`src/rtl/byte_op_pkg.sv`:
```
// Shared definitions for the byte-manipulation controller: opcodes, FSM encoding
// and the legality check used at issue time.
package byte_op_pkg;

    localparam int DATA_W = 16;
    localparam int RA_W   = 3;
    localparam int OP_W   = 3;
    localparam int CNT_W  = 3;

    localparam logic [OP_W-1:0] OP_MOVL  = 3'd0;
    localparam logic [OP_W-1:0] OP_MOVLZ = 3'd1;
    localparam logic [OP_W-1:0] OP_MOVLS = 3'd2;
    localparam logic [OP_W-1:0] OP_MOVH  = 3'd3;
    localparam logic [OP_W-1:0] OP_SWPB  = 3'd4;

    typedef enum logic [2:0] {
        ST_IDLE  = 3'd0,
        ST_ISSUE = 3'd1,
        ST_WAIT  = 3'd2,
        ST_EXEC  = 3'd3,
        ST_WB    = 3'd4
    } state_t;

    function automatic logic op_is_legal(input logic [OP_W-1:0] op);
        return op <= OP_SWPB;
    endfunction

endpackage

```
`src/rtl/byte_op_ctrl_if.sv`:
```
// Decode request handshake plus register-file read/write ports of the controller.
interface byte_op_ctrl_if;
    import byte_op_pkg::*;

    logic              req_valid;
    logic              req_ready;
    logic [OP_W-1:0]   req_op;
    logic [RA_W-1:0]   req_dst;
    logic [7:0]        req_byte;
    logic              rf_rd_en;
    logic [RA_W-1:0]   rf_rd_addr;
    logic [DATA_W-1:0] rf_rd_data;
    logic              rf_wr_req;
    logic              rf_wr_gnt;
    logic [RA_W-1:0]   rf_wr_addr;
    logic [DATA_W-1:0] rf_wr_data;
    logic              done;
    logic              err;

    modport slave (
        input  req_valid, req_op, req_dst, req_byte, rf_rd_data, rf_wr_gnt,
        output req_ready, rf_rd_en, rf_rd_addr, rf_wr_req, rf_wr_addr, rf_wr_data,
               done, err
    );

    modport master (
        output req_valid, req_op, req_dst, req_byte, rf_rd_data, rf_wr_gnt,
        input  req_ready, rf_rd_en, rf_rd_addr, rf_wr_req, rf_wr_addr, rf_wr_data,
               done, err
    );

endinterface

```
`src/rtl/byte_op_alu.sv`:
```
// Combinational byte merge/swap applied to the register value read back for Rd.
module byte_op_alu
    import byte_op_pkg::*;
(
    input  logic [OP_W-1:0]   op,
    input  logic [DATA_W-1:0] v,
    input  logic [7:0]        b,
    output logic [DATA_W-1:0] result
);

    always_comb begin
        result = v;
        case (op)
            OP_MOVL:  result = {v[15:8], b};
            OP_MOVLZ: result = {8'h00, b};
            OP_MOVLS: result = {8'hFF, b};
            OP_MOVH:  result = {b, v[7:0]};
            OP_SWPB:  result = {v[7:0], v[15:8]};
            default:  result = v;
        endcase
    end

endmodule

```
`src/rtl/byte_op_ctrl.sv`:
```
// Read-modify-write sequencer for one byte instruction at a time.
//   state | meaning
//   IDLE  | ready for a request
//   ISSUE | read strobe out, or drop an illegal op with err
//   WAIT  | count down read latency, capture read data at zero
//   EXEC  | register the ALU result
//   WB    | hold the write request until granted
module byte_op_ctrl
    import byte_op_pkg::*;
#(
    parameter int RD_LAT = 1
) (
    input  logic           E,
    input  logic           rst,
    byte_op_ctrl_if.slave  bus
);

    state_t            state_q, state_d;
    logic [CNT_W-1:0]  cnt_q, cnt_d;
    logic [OP_W-1:0]   op_q, op_d;
    logic [RA_W-1:0]   dst_q, dst_d;
    logic [7:0]        byte_q, byte_d;
    logic [DATA_W-1:0] val_q, val_d;
    logic [DATA_W-1:0] result_q, result_d;
    logic              rd_en_q, rd_en_d;
    logic              wr_req_q, wr_req_d;
    logic              err_q, err_d;
    logic [DATA_W-1:0] alu_res;

    byte_op_alu u_alu (
        .op     (op_q),
        .v      (val_q),
        .b      (byte_q),
        .result (alu_res)
    );

    always_comb begin
        state_d  = state_q;
        cnt_d    = cnt_q;
        op_d     = op_q;
        dst_d    = dst_q;
        byte_d   = byte_q;
        val_d    = val_q;
        result_d = result_q;
        rd_en_d  = 1'b0;
        wr_req_d = wr_req_q;
        err_d    = 1'b0;
        case (state_q)
            ST_IDLE: begin
                if (bus.req_valid) begin
                    op_d    = bus.req_op;
                    dst_d   = bus.req_dst;
                    byte_d  = bus.req_byte;
                    rd_en_d = op_is_legal(bus.req_op);
                    state_d = ST_ISSUE;
                end
            end
            ST_ISSUE: begin
                if (!op_is_legal(op_q)) begin
                    err_d   = 1'b1;
                    state_d = ST_IDLE;
                end else begin
                    cnt_d   = CNT_W'(RD_LAT - 1);
                    state_d = ST_WAIT;
                end
            end
            ST_WAIT: begin
                if (cnt_q == '0) begin
                    val_d   = bus.rf_rd_data;
                    state_d = ST_EXEC;
                end else begin
                    cnt_d = cnt_q - CNT_W'(1);
                end
            end
            ST_EXEC: begin
                result_d = alu_res;
                wr_req_d = 1'b1;
                state_d  = ST_WB;
            end
            ST_WB: begin
                if (bus.rf_wr_gnt) begin
                    wr_req_d = 1'b0;
                    state_d  = ST_IDLE;
                end
            end
            default: state_d = ST_IDLE;
        endcase
    end

    always_ff @(posedge E) begin
        if (rst) begin
            state_q  <= ST_IDLE;
            cnt_q    <= '0;
            op_q     <= '0;
            dst_q    <= '0;
            byte_q   <= '0;
            val_q    <= '0;
            result_q <= '0;
            rd_en_q  <= 1'b0;
            wr_req_q <= 1'b0;
            err_q    <= 1'b0;
        end else begin
            state_q  <= state_d;
            cnt_q    <= cnt_d;
            op_q     <= op_d;
            dst_q    <= dst_d;
            byte_q   <= byte_d;
            val_q    <= val_d;
            result_q <= result_d;
            rd_en_q  <= rd_en_d;
            wr_req_q <= wr_req_d;
            err_q    <= err_d;
        end
    end

    assign bus.req_ready  = (state_q == ST_IDLE);
    assign bus.rf_rd_en   = rd_en_q;
    assign bus.rf_rd_addr = dst_q;
    assign bus.rf_wr_req  = wr_req_q;
    assign bus.rf_wr_addr = dst_q;
    assign bus.rf_wr_data = result_q;
    // A grant arriving while reset is sampled must not retire the dropped write.
    assign bus.done       = wr_req_q & bus.rf_wr_gnt & ~rst;
    assign bus.err        = err_q;

endmodule

```
`src/flat_wrapper.sv`:
```
// flat-port wrapper written by rule: the top's interface ports become plain ports
module byte_op_ctrl_flat import byte_op_pkg::*;
#(
    parameter int RD_LAT = 1
)
  (E, rst, bus_req_valid, bus_req_op, bus_req_dst, bus_req_byte, bus_rf_rd_data, bus_rf_wr_gnt, bus_req_ready, bus_rf_rd_en, bus_rf_rd_addr, bus_rf_wr_req, bus_rf_wr_addr, bus_rf_wr_data, bus_done, bus_err);
  byte_op_ctrl_if bus_i ();
  input  logic E;
  input  logic rst;
  input wire logic [$bits(bus_i.req_valid)-1:0] bus_req_valid;
  input wire logic [$bits(bus_i.req_op)-1:0] bus_req_op;
  input wire logic [$bits(bus_i.req_dst)-1:0] bus_req_dst;
  input wire logic [$bits(bus_i.req_byte)-1:0] bus_req_byte;
  input wire logic [$bits(bus_i.rf_rd_data)-1:0] bus_rf_rd_data;
  input wire logic [$bits(bus_i.rf_wr_gnt)-1:0] bus_rf_wr_gnt;
  output wire logic [$bits(bus_i.req_ready)-1:0] bus_req_ready;
  output wire logic [$bits(bus_i.rf_rd_en)-1:0] bus_rf_rd_en;
  output wire logic [$bits(bus_i.rf_rd_addr)-1:0] bus_rf_rd_addr;
  output wire logic [$bits(bus_i.rf_wr_req)-1:0] bus_rf_wr_req;
  output wire logic [$bits(bus_i.rf_wr_addr)-1:0] bus_rf_wr_addr;
  output wire logic [$bits(bus_i.rf_wr_data)-1:0] bus_rf_wr_data;
  output wire logic [$bits(bus_i.done)-1:0] bus_done;
  output wire logic [$bits(bus_i.err)-1:0] bus_err;
  assign bus_i.req_valid = bus_req_valid;
  assign bus_i.req_op = bus_req_op;
  assign bus_i.req_dst = bus_req_dst;
  assign bus_i.req_byte = bus_req_byte;
  assign bus_i.rf_rd_data = bus_rf_rd_data;
  assign bus_i.rf_wr_gnt = bus_rf_wr_gnt;
  assign bus_req_ready = bus_i.req_ready;
  assign bus_rf_rd_en = bus_i.rf_rd_en;
  assign bus_rf_rd_addr = bus_i.rf_rd_addr;
  assign bus_rf_wr_req = bus_i.rf_wr_req;
  assign bus_rf_wr_addr = bus_i.rf_wr_addr;
  assign bus_rf_wr_data = bus_i.rf_wr_data;
  assign bus_done = bus_i.done;
  assign bus_err = bus_i.err;
  byte_op_ctrl #(.RD_LAT(RD_LAT)) u_core (.E(E), .rst(rst), .bus(bus_i));
endmodule
```
`config.mk`:
```
export PLATFORM = asap7
export DESIGN_NAME = byte_op_ctrl_flat
export DESIGN_NICKNAME = d
export VERILOG_FILES = /design/src/rtl/byte_op_pkg.sv /design/src/rtl/byte_op_ctrl_if.sv /design/src/rtl/byte_op_alu.sv /design/src/rtl/byte_op_ctrl.sv /design/src/flat_wrapper.sv
export SDC_FILE = /design/constraint.sdc
export NUM_CORES = 1
export LEC_CHECK = 0
export ABC_AREA = 1
export BUFFER_PORTS_ARGS = -buffer_cell BUFx2_ASAP7_75t_R
export CAP_MARGIN = 10
export CORE_ASPECT_RATIO = 0.9
export CORE_MARGIN = 3
export CORE_UTILIZATION = 35
export CORNER = TC
export CTS_BUF_LIST = BUFx4_ASAP7_75t_R BUFx8_ASAP7_75t_R
export DETAILED_ROUTE_END_ITERATION = 10
export GPL_ROUTABILITY_DRIVEN = 0
export PLACE_DENSITY_LB_ADDON = 0.08
export SLEW_MARGIN = 30
export SYNTH_ARGS = -nofsm -noshare
export SYNTH_HDL_FRONTEND = slang
export SYNTH_SLANG_ARGS = --single-unit
```
`constraint.sdc`:
```
# times in ps, capacitances in fF
create_clock -name E -period 590 [get_ports E]
set_clock_uncertainty 10 [all_clocks]
set_input_delay 118 -clock E [delete_from_list [all_inputs] [get_ports E]]
set_output_delay 118 -clock E [all_outputs]
set_load 10 [all_outputs]
```
==> results of run 1 <==
[state kept, by name, indices dropped and copies added, names as in the netlist]
signal                 flops
u_core.bus.err             1
u_core.bus.rf_rd_addr      3
u_core.bus.rf_rd_en        1
u_core.bus.rf_wr_data     16
u_core.bus.rf_wr_req       1
u_core.byte_q              8
u_core.cnt_q               3
u_core.op_q                3
u_core.state_q             3
u_core.val_q              16
[through the flow]
stage                     worst slack [ps]  std cells  hold slack [ps]  power (mW)  instance area [um^2]
after floorplan                        223        323             41.5       0.219                  42.8
after global placement                 219        440             42.7       0.230                  47.7
after detailed placement               220        440             43.0       0.231                  47.7
after CTS                              218        448             42.3       0.282                  48.4
after global routing                   211        448             44.5       0.289                  48.4
final                                  221        448             41.8       0.279                  48.4
[cells in the final DEF (no fill, tap or decap)]
cell type   n
BUFx4       5
AO21x1     22
AOI21x1    48
NAND3x1     3
OR3x1       1
NAND3x2     1
NOR2x1     25
AND2x2      1
NAND2x2     5
INVx1      47
OAI21x1    17
OA21x2     11
AND4x2      1
XOR2x2      1
BUFx2      60
BUFx3       1
DFFHQNx1   55
INVx2       7
AND3x1      2
NAND2x1    29
NOR3x1     13
AOI211x1   16
INVx6       1
NOR2x2      2
[cells in the mapped netlist (all sizes together)]
| library cell | count | area share |
|---|---|---|
| DFFHQN | 55 | 0.38 |
| INV | 52 | 0.055 |
| AOI21 | 48 | 0.13 |
| NAND2 | 34 | 0.076 |
| NOR2 | 27 | 0.058 |
| AO21 | 22 | 0.045 |
| BUF | 18 | 0.040 |
| OAI21 | 17 | 0.046 |
| AOI211 | 16 | 0.065 |
| NOR3 | 13 | 0.049 |
| OA21 | 11 | 0.026 |
| NAND3 | 4 | 0.018 |
| AND3 | 2 | 0.0041 |
| AND2 | 1 | 0.0020 |
| AND4 | 1 | 0.0027 |
| OR3 | 1 | 0.0020 |
| XOR2 | 1 | 0.0038 |
[final timing paths]
kind	end	from	cells after the start
worst min register to register	u_core.bus.rf_rd_addr[1]	u_core.bus.rf_rd_addr[1]	1
worst min-delay path	u_core.bus.rf_rd_addr[1]	u_core.bus.rf_rd_addr[1]	1
worst max-delay path	bus_done	rst	4
worst max register to register	u_core.bus.rf_wr_data[4]	u_core.op_q[2]	5
[where the power goes]
part           leakage [nW]  internal, mW  switching, mW
Clock                 0.853        0.0177         0.0365
Combinational          25.7        0.0257         0.0585
Sequential             12.2         0.127         0.0132
Total                  38.8         0.170          0.108
[layer usage]
| layer | vias to the layer above | wire [um] | track usage |
|---|---|---|---|
| M1 | 1149 | - | - |
| M2 | 1432 | 375 | 0.0860 |
| M3 | 115 | 367 | 0.0631 |
| M4 | 47 | 101 | 0.0228 |
| M5 | 0 | 71 | 0.0192 |
| M6 | 0 | 0 | 0 |
| M7 | - | 0 | 0 |
[cell families (layout without fill, tap and decap cells)]
group	Yosys count	after routing	synth area share
AND/OR/NAND/NOR	83	83	0.212
buffers and inverters	70	121	0.0951
flip-flops	55	55	0.375
XOR/XNOR	1	1	0.00375
AO/OA/AOI/OAI	114	114	0.314
[cell type report]
| cell class | instances | area [um^2] | area share |
|---|---|---|---|
| clock inverters | 3 | 0.233 | 0.00482 |
| flip-flops and latches | 55 | 16.0 | 0.331 |
| well taps | 74 | 2.16 | 0.0446 |
| clock buffers | 5 | 0.510 | 0.0105 |
| inverters | 52 | 2.35 | 0.0485 |
| repair buffers | 61 | 4.46 | 0.0922 |
| multi-input cells | 198 | 22.7 | 0.468 |
==> impl_results.rst, run 1 <==
.. list-table::
   :header-rows: 1

   * - Metric
     - Value
   * - Result of the run
     - finished, final reports clean
   * - Critical path data arrival time
     - 241 ps
   * - Synthesized area divided by synthesized cell count
     - 0.132 um^2
   * - Sum of routed wire length over all layers
     - 916 um
   * - Max capacitance violation total
     - 0
   * - Static Leakage
     - 38.8 nW
   * - Growth of design area from synthesis to finish
     - 13.2%
   * - Worst Path Class, Setup
     - input port to output pin
   * - Startpoint kind of the worst setup timing path
     - input port
   * - Number of max-slew violations in the final report
     - 0
   * - Summed instance area of the synthesized netlist
     - 42.8 um^2
   * - CP delay by family, top
     - buffers and inverters
   * - Sinks on Clock Net
     - 55
   * - Remaining global-route overflow
     - 0
   * - Final Core Density
     - 0.417
   * - Cell with the biggest individual delay on the critical path
     - BUFx2
   * - Count of antenna-violating nets left after detailed routing
     - 0
   * - Period utilisation layout
     - 0.626
   * - Average wire per cell in the routed design
     - 2.04 um
   * - Final hold violation count
     - 0
   * - Yosys Warn Count
     - 1
   * - CP bufs+invs
     - 3
   * - Setup violations, final
     - 0
   * - CTS tree
     - built
   * - Post-synthesis cell count
     - 323
   * - Number of vias after detailed routing
     - 2743
   * - Unrepaired setup endpoints after global routing
     - false
   * - Total Die Area
     - 291 um^2
   * - Peak supply drop
     - 0.00120 V
   * - Effective utilization at floorplan
     - 0.369
   * - Largest net degree at the start of global routing
     - 47
   * - Port-buffer cells
     - 60
   * - Clock Tree Root
     - BUFx4
   * - Row count
     - 37
   * - Vertical die dimension
     - 16.5 um
   * - Fraction of layout instances using a drive strength above 1
     - 0.257
   * - Cells traversed along the worst timing path
     - BUFx2 -> INVx2 -> AND3x1 -> BUFx2
   * - Number of buffers added by the clock tree synthesis step
     - 5
   * - Number of ports placed on the die boundary
     - 61
   * - Overall Global Routing Usage
     - 0.0386
   * - Mapped Nets
     - 357
   * - Filler Cells Inserted
     - 649
   * - Worst slew margin
     - 0.452
   * - Register-to-register path setup slack
     - 249 ps
   * - Post-cts resize count
     - 0
   * - Clock Latency Late Sink
     - 60 ps
   * - Netlist cell types
     - 25
   * - Number of optimization iterations in the first detailed-route pass
     - 2
   * - Layout Nets
     - 407
   * - Final Critical Period
     - 369 ps
   * - Horizontal die dimension
     - 17.7 um
   * - Remaining design rule violation count
     - 0
   * - Hold bufs inserted after CTS
     - 0
   * - Largest fanout on the critical path
     - 10
   * - Maximum clock frequency
     - 2710 MHz
   * - Most numerous cell on the critical path
     - BUFx2
   * - Via count of the first global-routing pass
     - 2601
   * - Largest buffer count on any clock path
     - 2
   * - Detailed-placement wirelength estimate
     - 740 um
   * - Clock transition at the registers of the reported paths
     - 30 ps
   * - Setup TNS Final
     - 0 ps
   * - Endpoint type of the worst setup path
     - output pin
   * - Slew of the pin with the lowest slew margin
     - 175 ps
   * - Worst hold path class
     - register to register
   * - # diodes
     - 0
   * - Initial DRC Count
     - 51
   * - Peak per-stage delay on the critical path
     - 37 ps
   * - Req. time, crit path
     - 462 ps
   * - Post-CTS Setup Repair Bufs
     - 0
   * - First-pass GRT wire length
     - 1390 um
   * - Total power density per cell area
     - 5760 nW/um^2
   * - Vias per cell
     - 6.12
   * - H-tree depth
     - 2
   * - Post-synthesis sequential element count
     - 55
   * - Part of the Yosys area used for sequential elements
     - 0.375
   * - Floorplan Core Area
     - 116 um^2
Note: power is estimated with default switching activity, not from simulation.
==> run 2, diff against run 1 <==
- clock period: 590 -> 350 ps (I/O delays scaled with it)
==> impl_results.rst, run 2 (synthesis results as in run 1) <==
.. list-table::
   :header-rows: 1

   * - Metric
     - Value
   * - Unrepaired setup endpoints after global routing
     - false (unchanged)
   * - Setup TNS Final
     - 0 ps (unchanged)
   * - Number of vias after detailed routing
     - 2687 (was 2743)
   * - Clock transition at the registers of the reported paths
     - 30 ps (about the same)
   * - Row count
     - 37 (unchanged)
   * - Horizontal die dimension
     - 17.7 um (unchanged)
   * - Endpoint type of the worst setup path
     - output pin (unchanged)
   * - Number of ports placed on the die boundary
     - 61 (unchanged)
   * - Final Critical Period
     - 320 ps
   * - Critical path data arrival time
     - 240 ps (was 241 ps)
   * - Period utilisation layout
     - 0.915
   * - Number of optimization iterations in the first detailed-route pass
     - 4 (was 2)
   * - Detailed-placement wirelength estimate
     - 745 um (was 740 um)
   * - Most frequent cells in the layout
     - BUFx2 (60), DFFHQNx1 (55), AOI21x1 (48), INVx1 (47), NAND2x1 (29) (unchanged)
   * - Worst hold path class
     - input port to register (was register to register)
   * - Final Core Density
     - 0.423 (was 0.417)
   * - Port-buffer cells
     - 60 (unchanged)
   * - Most common cell after layout, fill and taps aside
     - BUFx2 (unchanged)
   * - Via count of the first global-routing pass
     - 2557 (was 2601)
   * - Post-cts resize count
     - 0 (unchanged)
   * - Worst Path Class, Setup
     - register to output pin (was input port to output pin)
   * - Total Die Area
     - 291 um^2 (unchanged)
   * - Startpoint kind of the worst setup timing path
     - register (was input port)
   * - Growth of design area from synthesis to finish
     - 14.6% (was 13.2%)
   * - Remaining global-route overflow
     - 0 (unchanged)
   * - Result of the run
     - finished, final reports clean (unchanged)
   * - Number of buffers added by the clock tree synthesis step
     - 5 (unchanged)
   * - First-pass GRT wire length
     - 1390 um (about the same)
   * - Largest net degree at the start of global routing
     - 47 (unchanged)
   * - Count of antenna-violating nets left after detailed routing
     - 0 (unchanged)
   * - Static Leakage
     - 40.0 nW (was 38.8 nW)
   * - Average wire per cell in the routed design
     - 2.02 um (was 2.04 um)
   * - Maximum clock frequency
     - 3120 MHz
   * - Effective utilization at floorplan
     - 0.369 (unchanged)
   * - Vertical die dimension
     - 16.5 um (unchanged)
   * - Setup violations, final
     - 0 (unchanged)
   * - Peak supply drop
     - 0.00248 V (was 0.00120 V)
   * - Largest buffer count on any clock path
     - 2 (unchanged)
   * - CTS tree
     - built (unchanged)
   * - Sinks on Clock Net
     - 55 (unchanged)
   * - DP Worst Slack
     - 73.0 ps (was 220 ps)
   * - Largest fanout on the critical path
     - 4 (was 10)
   * - H-tree depth
     - 2 (unchanged)
   * - Sum of routed wire length over all layers
     - 915 um (was 916 um)
   * - Overall Global Routing Usage
     - 0.0391 (was 0.0386)
   * - Worst slew margin
     - 0.442 (was 0.452)
   * - Fraction of layout instances using a drive strength above 1
     - 0.265 (was 0.257)
   * - Clock Tree Root
     - BUFx4 (unchanged)
   * - Hold bufs inserted after CTS
     - 0 (unchanged)
   * - Placed cell count
     - 444 (was 440)
   * - Total power density per cell area
     - 9890 nW/um^2 (was 5760 nW/um^2)
   * - Req. time, crit path
     - 270 ps (was 462 ps)
   * - Post-route insts no fill
     - 452 (was 448)
   * - Remaining design rule violation count
     - 0 (unchanged)
   * - Initial DRC Count
     - 33 (was 51)
   * - Slew of the pin with the lowest slew margin
     - 179 ps (was 175 ps)
   * - Layout Nets
     - 411 (was 407)
   * - Number of max-slew violations in the final report
     - 0 (unchanged)
   * - Clock Latency Late Sink
     - 61 ps (was 60 ps)
   * - Setup ws final
     - 29.9 ps (was 221 ps)
   * - # diodes
     - 0 (unchanged)
   * - Vias per cell
     - 5.94 (was 6.12)
   * - Post-CTS Setup Repair Bufs
     - 0 (unchanged)
   * - Floorplan Core Area
     - 116 um^2 (unchanged)
   * - Overall power consumption
     - 0.485 mW (was 0.279 mW)
   * - Max capacitance violation total
     - 0 (unchanged)
   * - Final hold violation count
     - 0 (unchanged)
   * - Filler Cells Inserted
     - 628 (was 649)
-- run 2: worst paths after layout --
path                       startpoint                  endpoint  slack [ps]  cells past startpoint
max                 u_core.state_q[0]             bus_req_ready          30                      3
min                   bus_req_byte[0]          u_core.byte_q[0]          16                      3
max reg2reg         u_core.state_q[0]          u_core.val_q[10]          64                      6
min reg2reg  u_core.bus.rf_rd_addr[2]  u_core.bus.rf_rd_addr[2]          42                      1
-- run 2: per-stage QoR --
step                area, um^2  hold slack, ps
finish                    49.0            16.4
CTS                       49.0            14.4
global route              49.0            12.7
global placement          48.1            42.8
floorplan                 42.8            41.5
detailed placement        48.1            43.1
-- run 2: power breakdown --
group	internal, mW	switching (mW)	total [mW]
logic	0.0458	0.100	0.146
clock network	0.0425	0.0607	0.103
registers	0.214	0.0213	0.235
-- run 2: critical path, cell delays in order (launching register included) --
cell and delay, ps:
DFFHQNx1 78, NAND2x2 35, NOR2x2 23, BUFx2 41
-- run 2: cell type report --
type | instances | area (um^2) | share of cell area
Clock buffer | 7 | 0.787 | 0.0161
Clock inverter | 1 | 0.102 | 0.00208
Inverter | 52 | 2.35 | 0.0479
Multi-Input combinational cell | 198 | 22.7 | 0.462
Sequential cell | 55 | 16.0 | 0.327
Tap cell | 74 | 2.16 | 0.0440
Timing Repair Buffer | 65 | 4.93 | 0.101
-- run 2: routing by layer --
layer	routed length (um)	GRT usage	vias to the layer above
M7	0	0	-
M1	-	-	1157
M2	385	0.0867	1393
M3	373	0.0637	96
M5	60	0.0176	0
M6	0	0	0
M4	95	0.0254	41
==> run 3, diff against run 2 <==
- CELL_PAD_IN_SITES_DETAIL_PLACEMENT: default -> 2
- CELL_PAD_IN_SITES_GLOBAL_PLACEMENT: default -> 2
==> impl_results.rst, run 3 (synthesis results as in run 1) <==
.. list-table::
   :header-rows: 1

   * - Metric
     - Value
   * - Slew of the pin with the lowest slew margin
     - 137 ps (was 179 ps)
   * - Initial DRC Count
     - 28 (was 33)
   * - Number of optimization iterations in the first detailed-route pass
     - 2 (was 4)
   * - Vias per cell
     - 6.00 (was 5.94)
   * - Number of vias after detailed routing
     - 2723 (was 2687)
   * - Clock Tree Root
     - BUFx4 (unchanged)
   * - Number of max-slew violations in the final report
     - 0 (unchanged)
   * - Max capacitance violation total
     - 0 (unchanged)
   * - Critical register-to-register path endpoint
     - u_core.val_q[2] (was u_core.val_q[10])
   * - Register-to-register path setup slack
     - 66 ps (was 64 ps)
   * - Worst slew margin
     - 0.571 (was 0.442)
   * - Detail Route M3 WL
     - 361 um (was 373 um)
   * - Effective utilization at floorplan
     - 0.369 (unchanged)
   * - Detailed-placement wirelength estimate
     - 788 um (was 745 um)
   * - Floorplan Core Area
     - 116 um^2 (unchanged)
   * - CP delay by family, top
     - flip-flops (unchanged)
   * - Final Core Density
     - 0.424 (was 0.423)
   * - Launching point of the worst reg2reg path
     - u_core.state_q[0] (unchanged)
   * - Layout Nets
     - 413 (was 411)
   * - Maximum clock frequency
     - 3110 MHz (was 3120 MHz)
   * - Peak per-stage delay on the critical path
     - 79 ps (was 78 ps)
   * - Growth of design area from synthesis to finish
     - 14.9% (was 14.6%)
   * - Cells traversed along the worst timing path
     - NAND2x2 -> NOR2x2 -> BUFx2 (unchanged)
   * - M2 layer wirelength in the final routing
     - 429 um (was 385 um)
   * - Worst hold path class
     - input port to register (unchanged)
   * - Average wire per cell in the routed design
     - 2.09 um (was 2.02 um)
   * - Unrepaired setup endpoints after global routing
     - false (unchanged)
   * - Hold path cells
     - 3 (unchanged)
   * - Total power density per cell area
     - 9740 nW/um^2 (was 9890 nW/um^2)
   * - Fraction of layout instances using a drive strength above 1
     - 0.268 (was 0.265)
   * - Post-CTS Setup Repair Bufs
     - 0 (unchanged)
   * - Area taken by flip-flops and latches
     - 16.0 um^2 (unchanged)
   * - Number of buffers added by the clock tree synthesis step
     - 5 (unchanged)
   * - Horizontal die dimension
     - 17.7 um (unchanged)
   * - Vertical die dimension
     - 16.5 um (unchanged)
   * - Total Die Area
     - 291 um^2 (unchanged)
   * - Result of the run
     - finished, final reports clean (unchanged)
   * - Period utilisation layout
     - 0.918 (was 0.915)
   * - Overall power consumption
     - 0.479 mW (was 0.485 mW)
   * - Sum of routed wire length over all layers
     - 950 um (was 915 um)
   * - Setup violations, final
     - 0 (unchanged)
   * - # diodes
     - 0 (unchanged)
   * - Clock Latency Late Sink
     - 61 ps (about the same)
   * - First-pass GRT wire length
     - 1500 um (was 1390 um)
   * - Cell with the biggest individual delay on the critical path
     - DFFHQNx1 (unchanged)
   * - Hold bufs inserted after CTS
     - 0 (unchanged)
   * - Startpoint kind of the worst setup timing path
     - register (unchanged)
   * - Count of antenna-violating nets left after detailed routing
     - 0 (unchanged)
   * - Post-cts resize count
     - 0 (unchanged)
   * - Hold Path End
     - u_core.val_q[4] (was u_core.byte_q[0])
   * - Worst hold slack across all endpoints
     - 17.6 ps (was 16.4 ps)
   * - Final Cell Area
     - 49.1 um^2 (was 49.0 um^2)
   * - Final Critical Period
     - 321 ps (was 320 ps)
   * - Setup TNS Final
     - 0 ps (unchanged)
   * - CP bufs+invs
     - 1 (unchanged)
   * - Peak supply drop
     - 0.00242 V (was 0.00248 V)
   * - Port-buffer cells
     - 60 (unchanged)
   * - Routed length on M4
     - 109 um (was 95 um)
   * - Number of ports placed on the die boundary
     - 61 (unchanged)
   * - Most common cell after layout, fill and taps aside
     - BUFx2 (unchanged)
   * - Endpoint type of the worst setup path
     - output pin (unchanged)
   * - Beginning of the worst hold path
     - bus_rf_rd_data[4] (was bus_req_byte[0])
   * - Most frequent cells in the layout
     - BUFx2 (60), DFFHQNx1 (55), AOI21x1 (48), INVx1 (47), NAND2x1 (29) (unchanged)
   * - Final hold violation count
     - 0 (unchanged)
   * - Row count
     - 37 (unchanged)
   * - Remaining global-route overflow
     - 0 (unchanged)
   * - Req. time, crit path
     - 270 ps (about the same)
   * - Static Leakage
     - 40.0 nW (about the same)
   * - H-tree depth
     - 2 (unchanged)
   * - Worst Path Class, Setup
     - register to output pin (unchanged)
   * - Via count of the first global-routing pass
     - 2792 (was 2557)
   * - Placement Cell Area
     - 48.3 um^2 (was 48.1 um^2)
   * - Area used by multi-input combinational logic
     - 22.7 um^2 (unchanged)
   * - CTS tree
     - built (unchanged)
   * - Filler Cells Inserted
     - 756 (was 628)
   * - Overall Global Routing Usage
     - 0.0412 (was 0.0391)
   * - Largest buffer count on any clock path
     - 2 (unchanged)
   * - Largest net degree at the start of global routing
     - 47 (unchanged)
   * - Clock transition at the registers of the reported paths
     - 30 ps (about the same)
   * - Largest fanout on the critical path
     - 4 (unchanged)
   * - Sinks on Clock Net
     - 55 (unchanged)
   * - Remaining design rule violation count
     - 0 (unchanged)
   * - Critical path data arrival time
     - 241 ps (was 240 ps)
   * - Highest metal layer with signal wires
     - M5 (unchanged)
   * - FF-to-FF path depth
     - 6 (unchanged)
run 3: changes by cell type in the layout (fill, tap and decap cells not counted), sizes merged:
cell  previous run  this run
INV             53        54
BUF             72        73
run 3: worst max path at each step:
stage	startpoint	endpoint	slack, ps	cells after the start
global placement	rst	bus_done	72	4
CTS	u_core.state_q[0]	bus_req_ready	25	3
global route	u_core.state_q[0]	bus_req_ready	18	3
detailed placement	u_core.state_q[0]	u_core.val_q[2]	69	6
finish	u_core.state_q[0]	bus_req_ready	29	3
floorplan	u_core.state_q[0]	u_core.op_q[1]	77	6
run 3: area by class of cell:
cell class                      instances  area share
Timing Repair Buffer                   67       0.104
Sequential cell                        55       0.327
Clock inverter                          2     0.00267
Clock buffer                            6      0.0140
Multi-Input combinational cell        198       0.461
Tap cell                               74      0.0439
Inverter                               52      0.0478
run 3: power by group:
group | switching, mW | internal, mW | leakage (nW)
registers | 0.0208 | 0.214 | 12.2
clock network | 0.0583 | 0.0376 | 0.964
logic | 0.101 | 0.0464 | 26.8
run 3: stage by stage:
step	setup WS, ps	instances
after floorplan	77.1	323
after global placement	71.9	446
after detailed placement	69.3	446
after CTS	25.2	454
after global routing	18.5	454
final	28.9	454
run 3: routing by layer:
metal,vias up,global-route usage
M1,1161,-
M2,1440,0.0966
M3,85,0.0652
M4,37,0.0259
M5,0,0.0164
M6,0,0
M7,-,0
run 3: tightest hold or removal path, delay by kind of cell:
family	cells	cell delay, ps
AOI/OAI and AO/OA	1	10
buffers and inverters	1	15
and+or+nand+nor	1	10
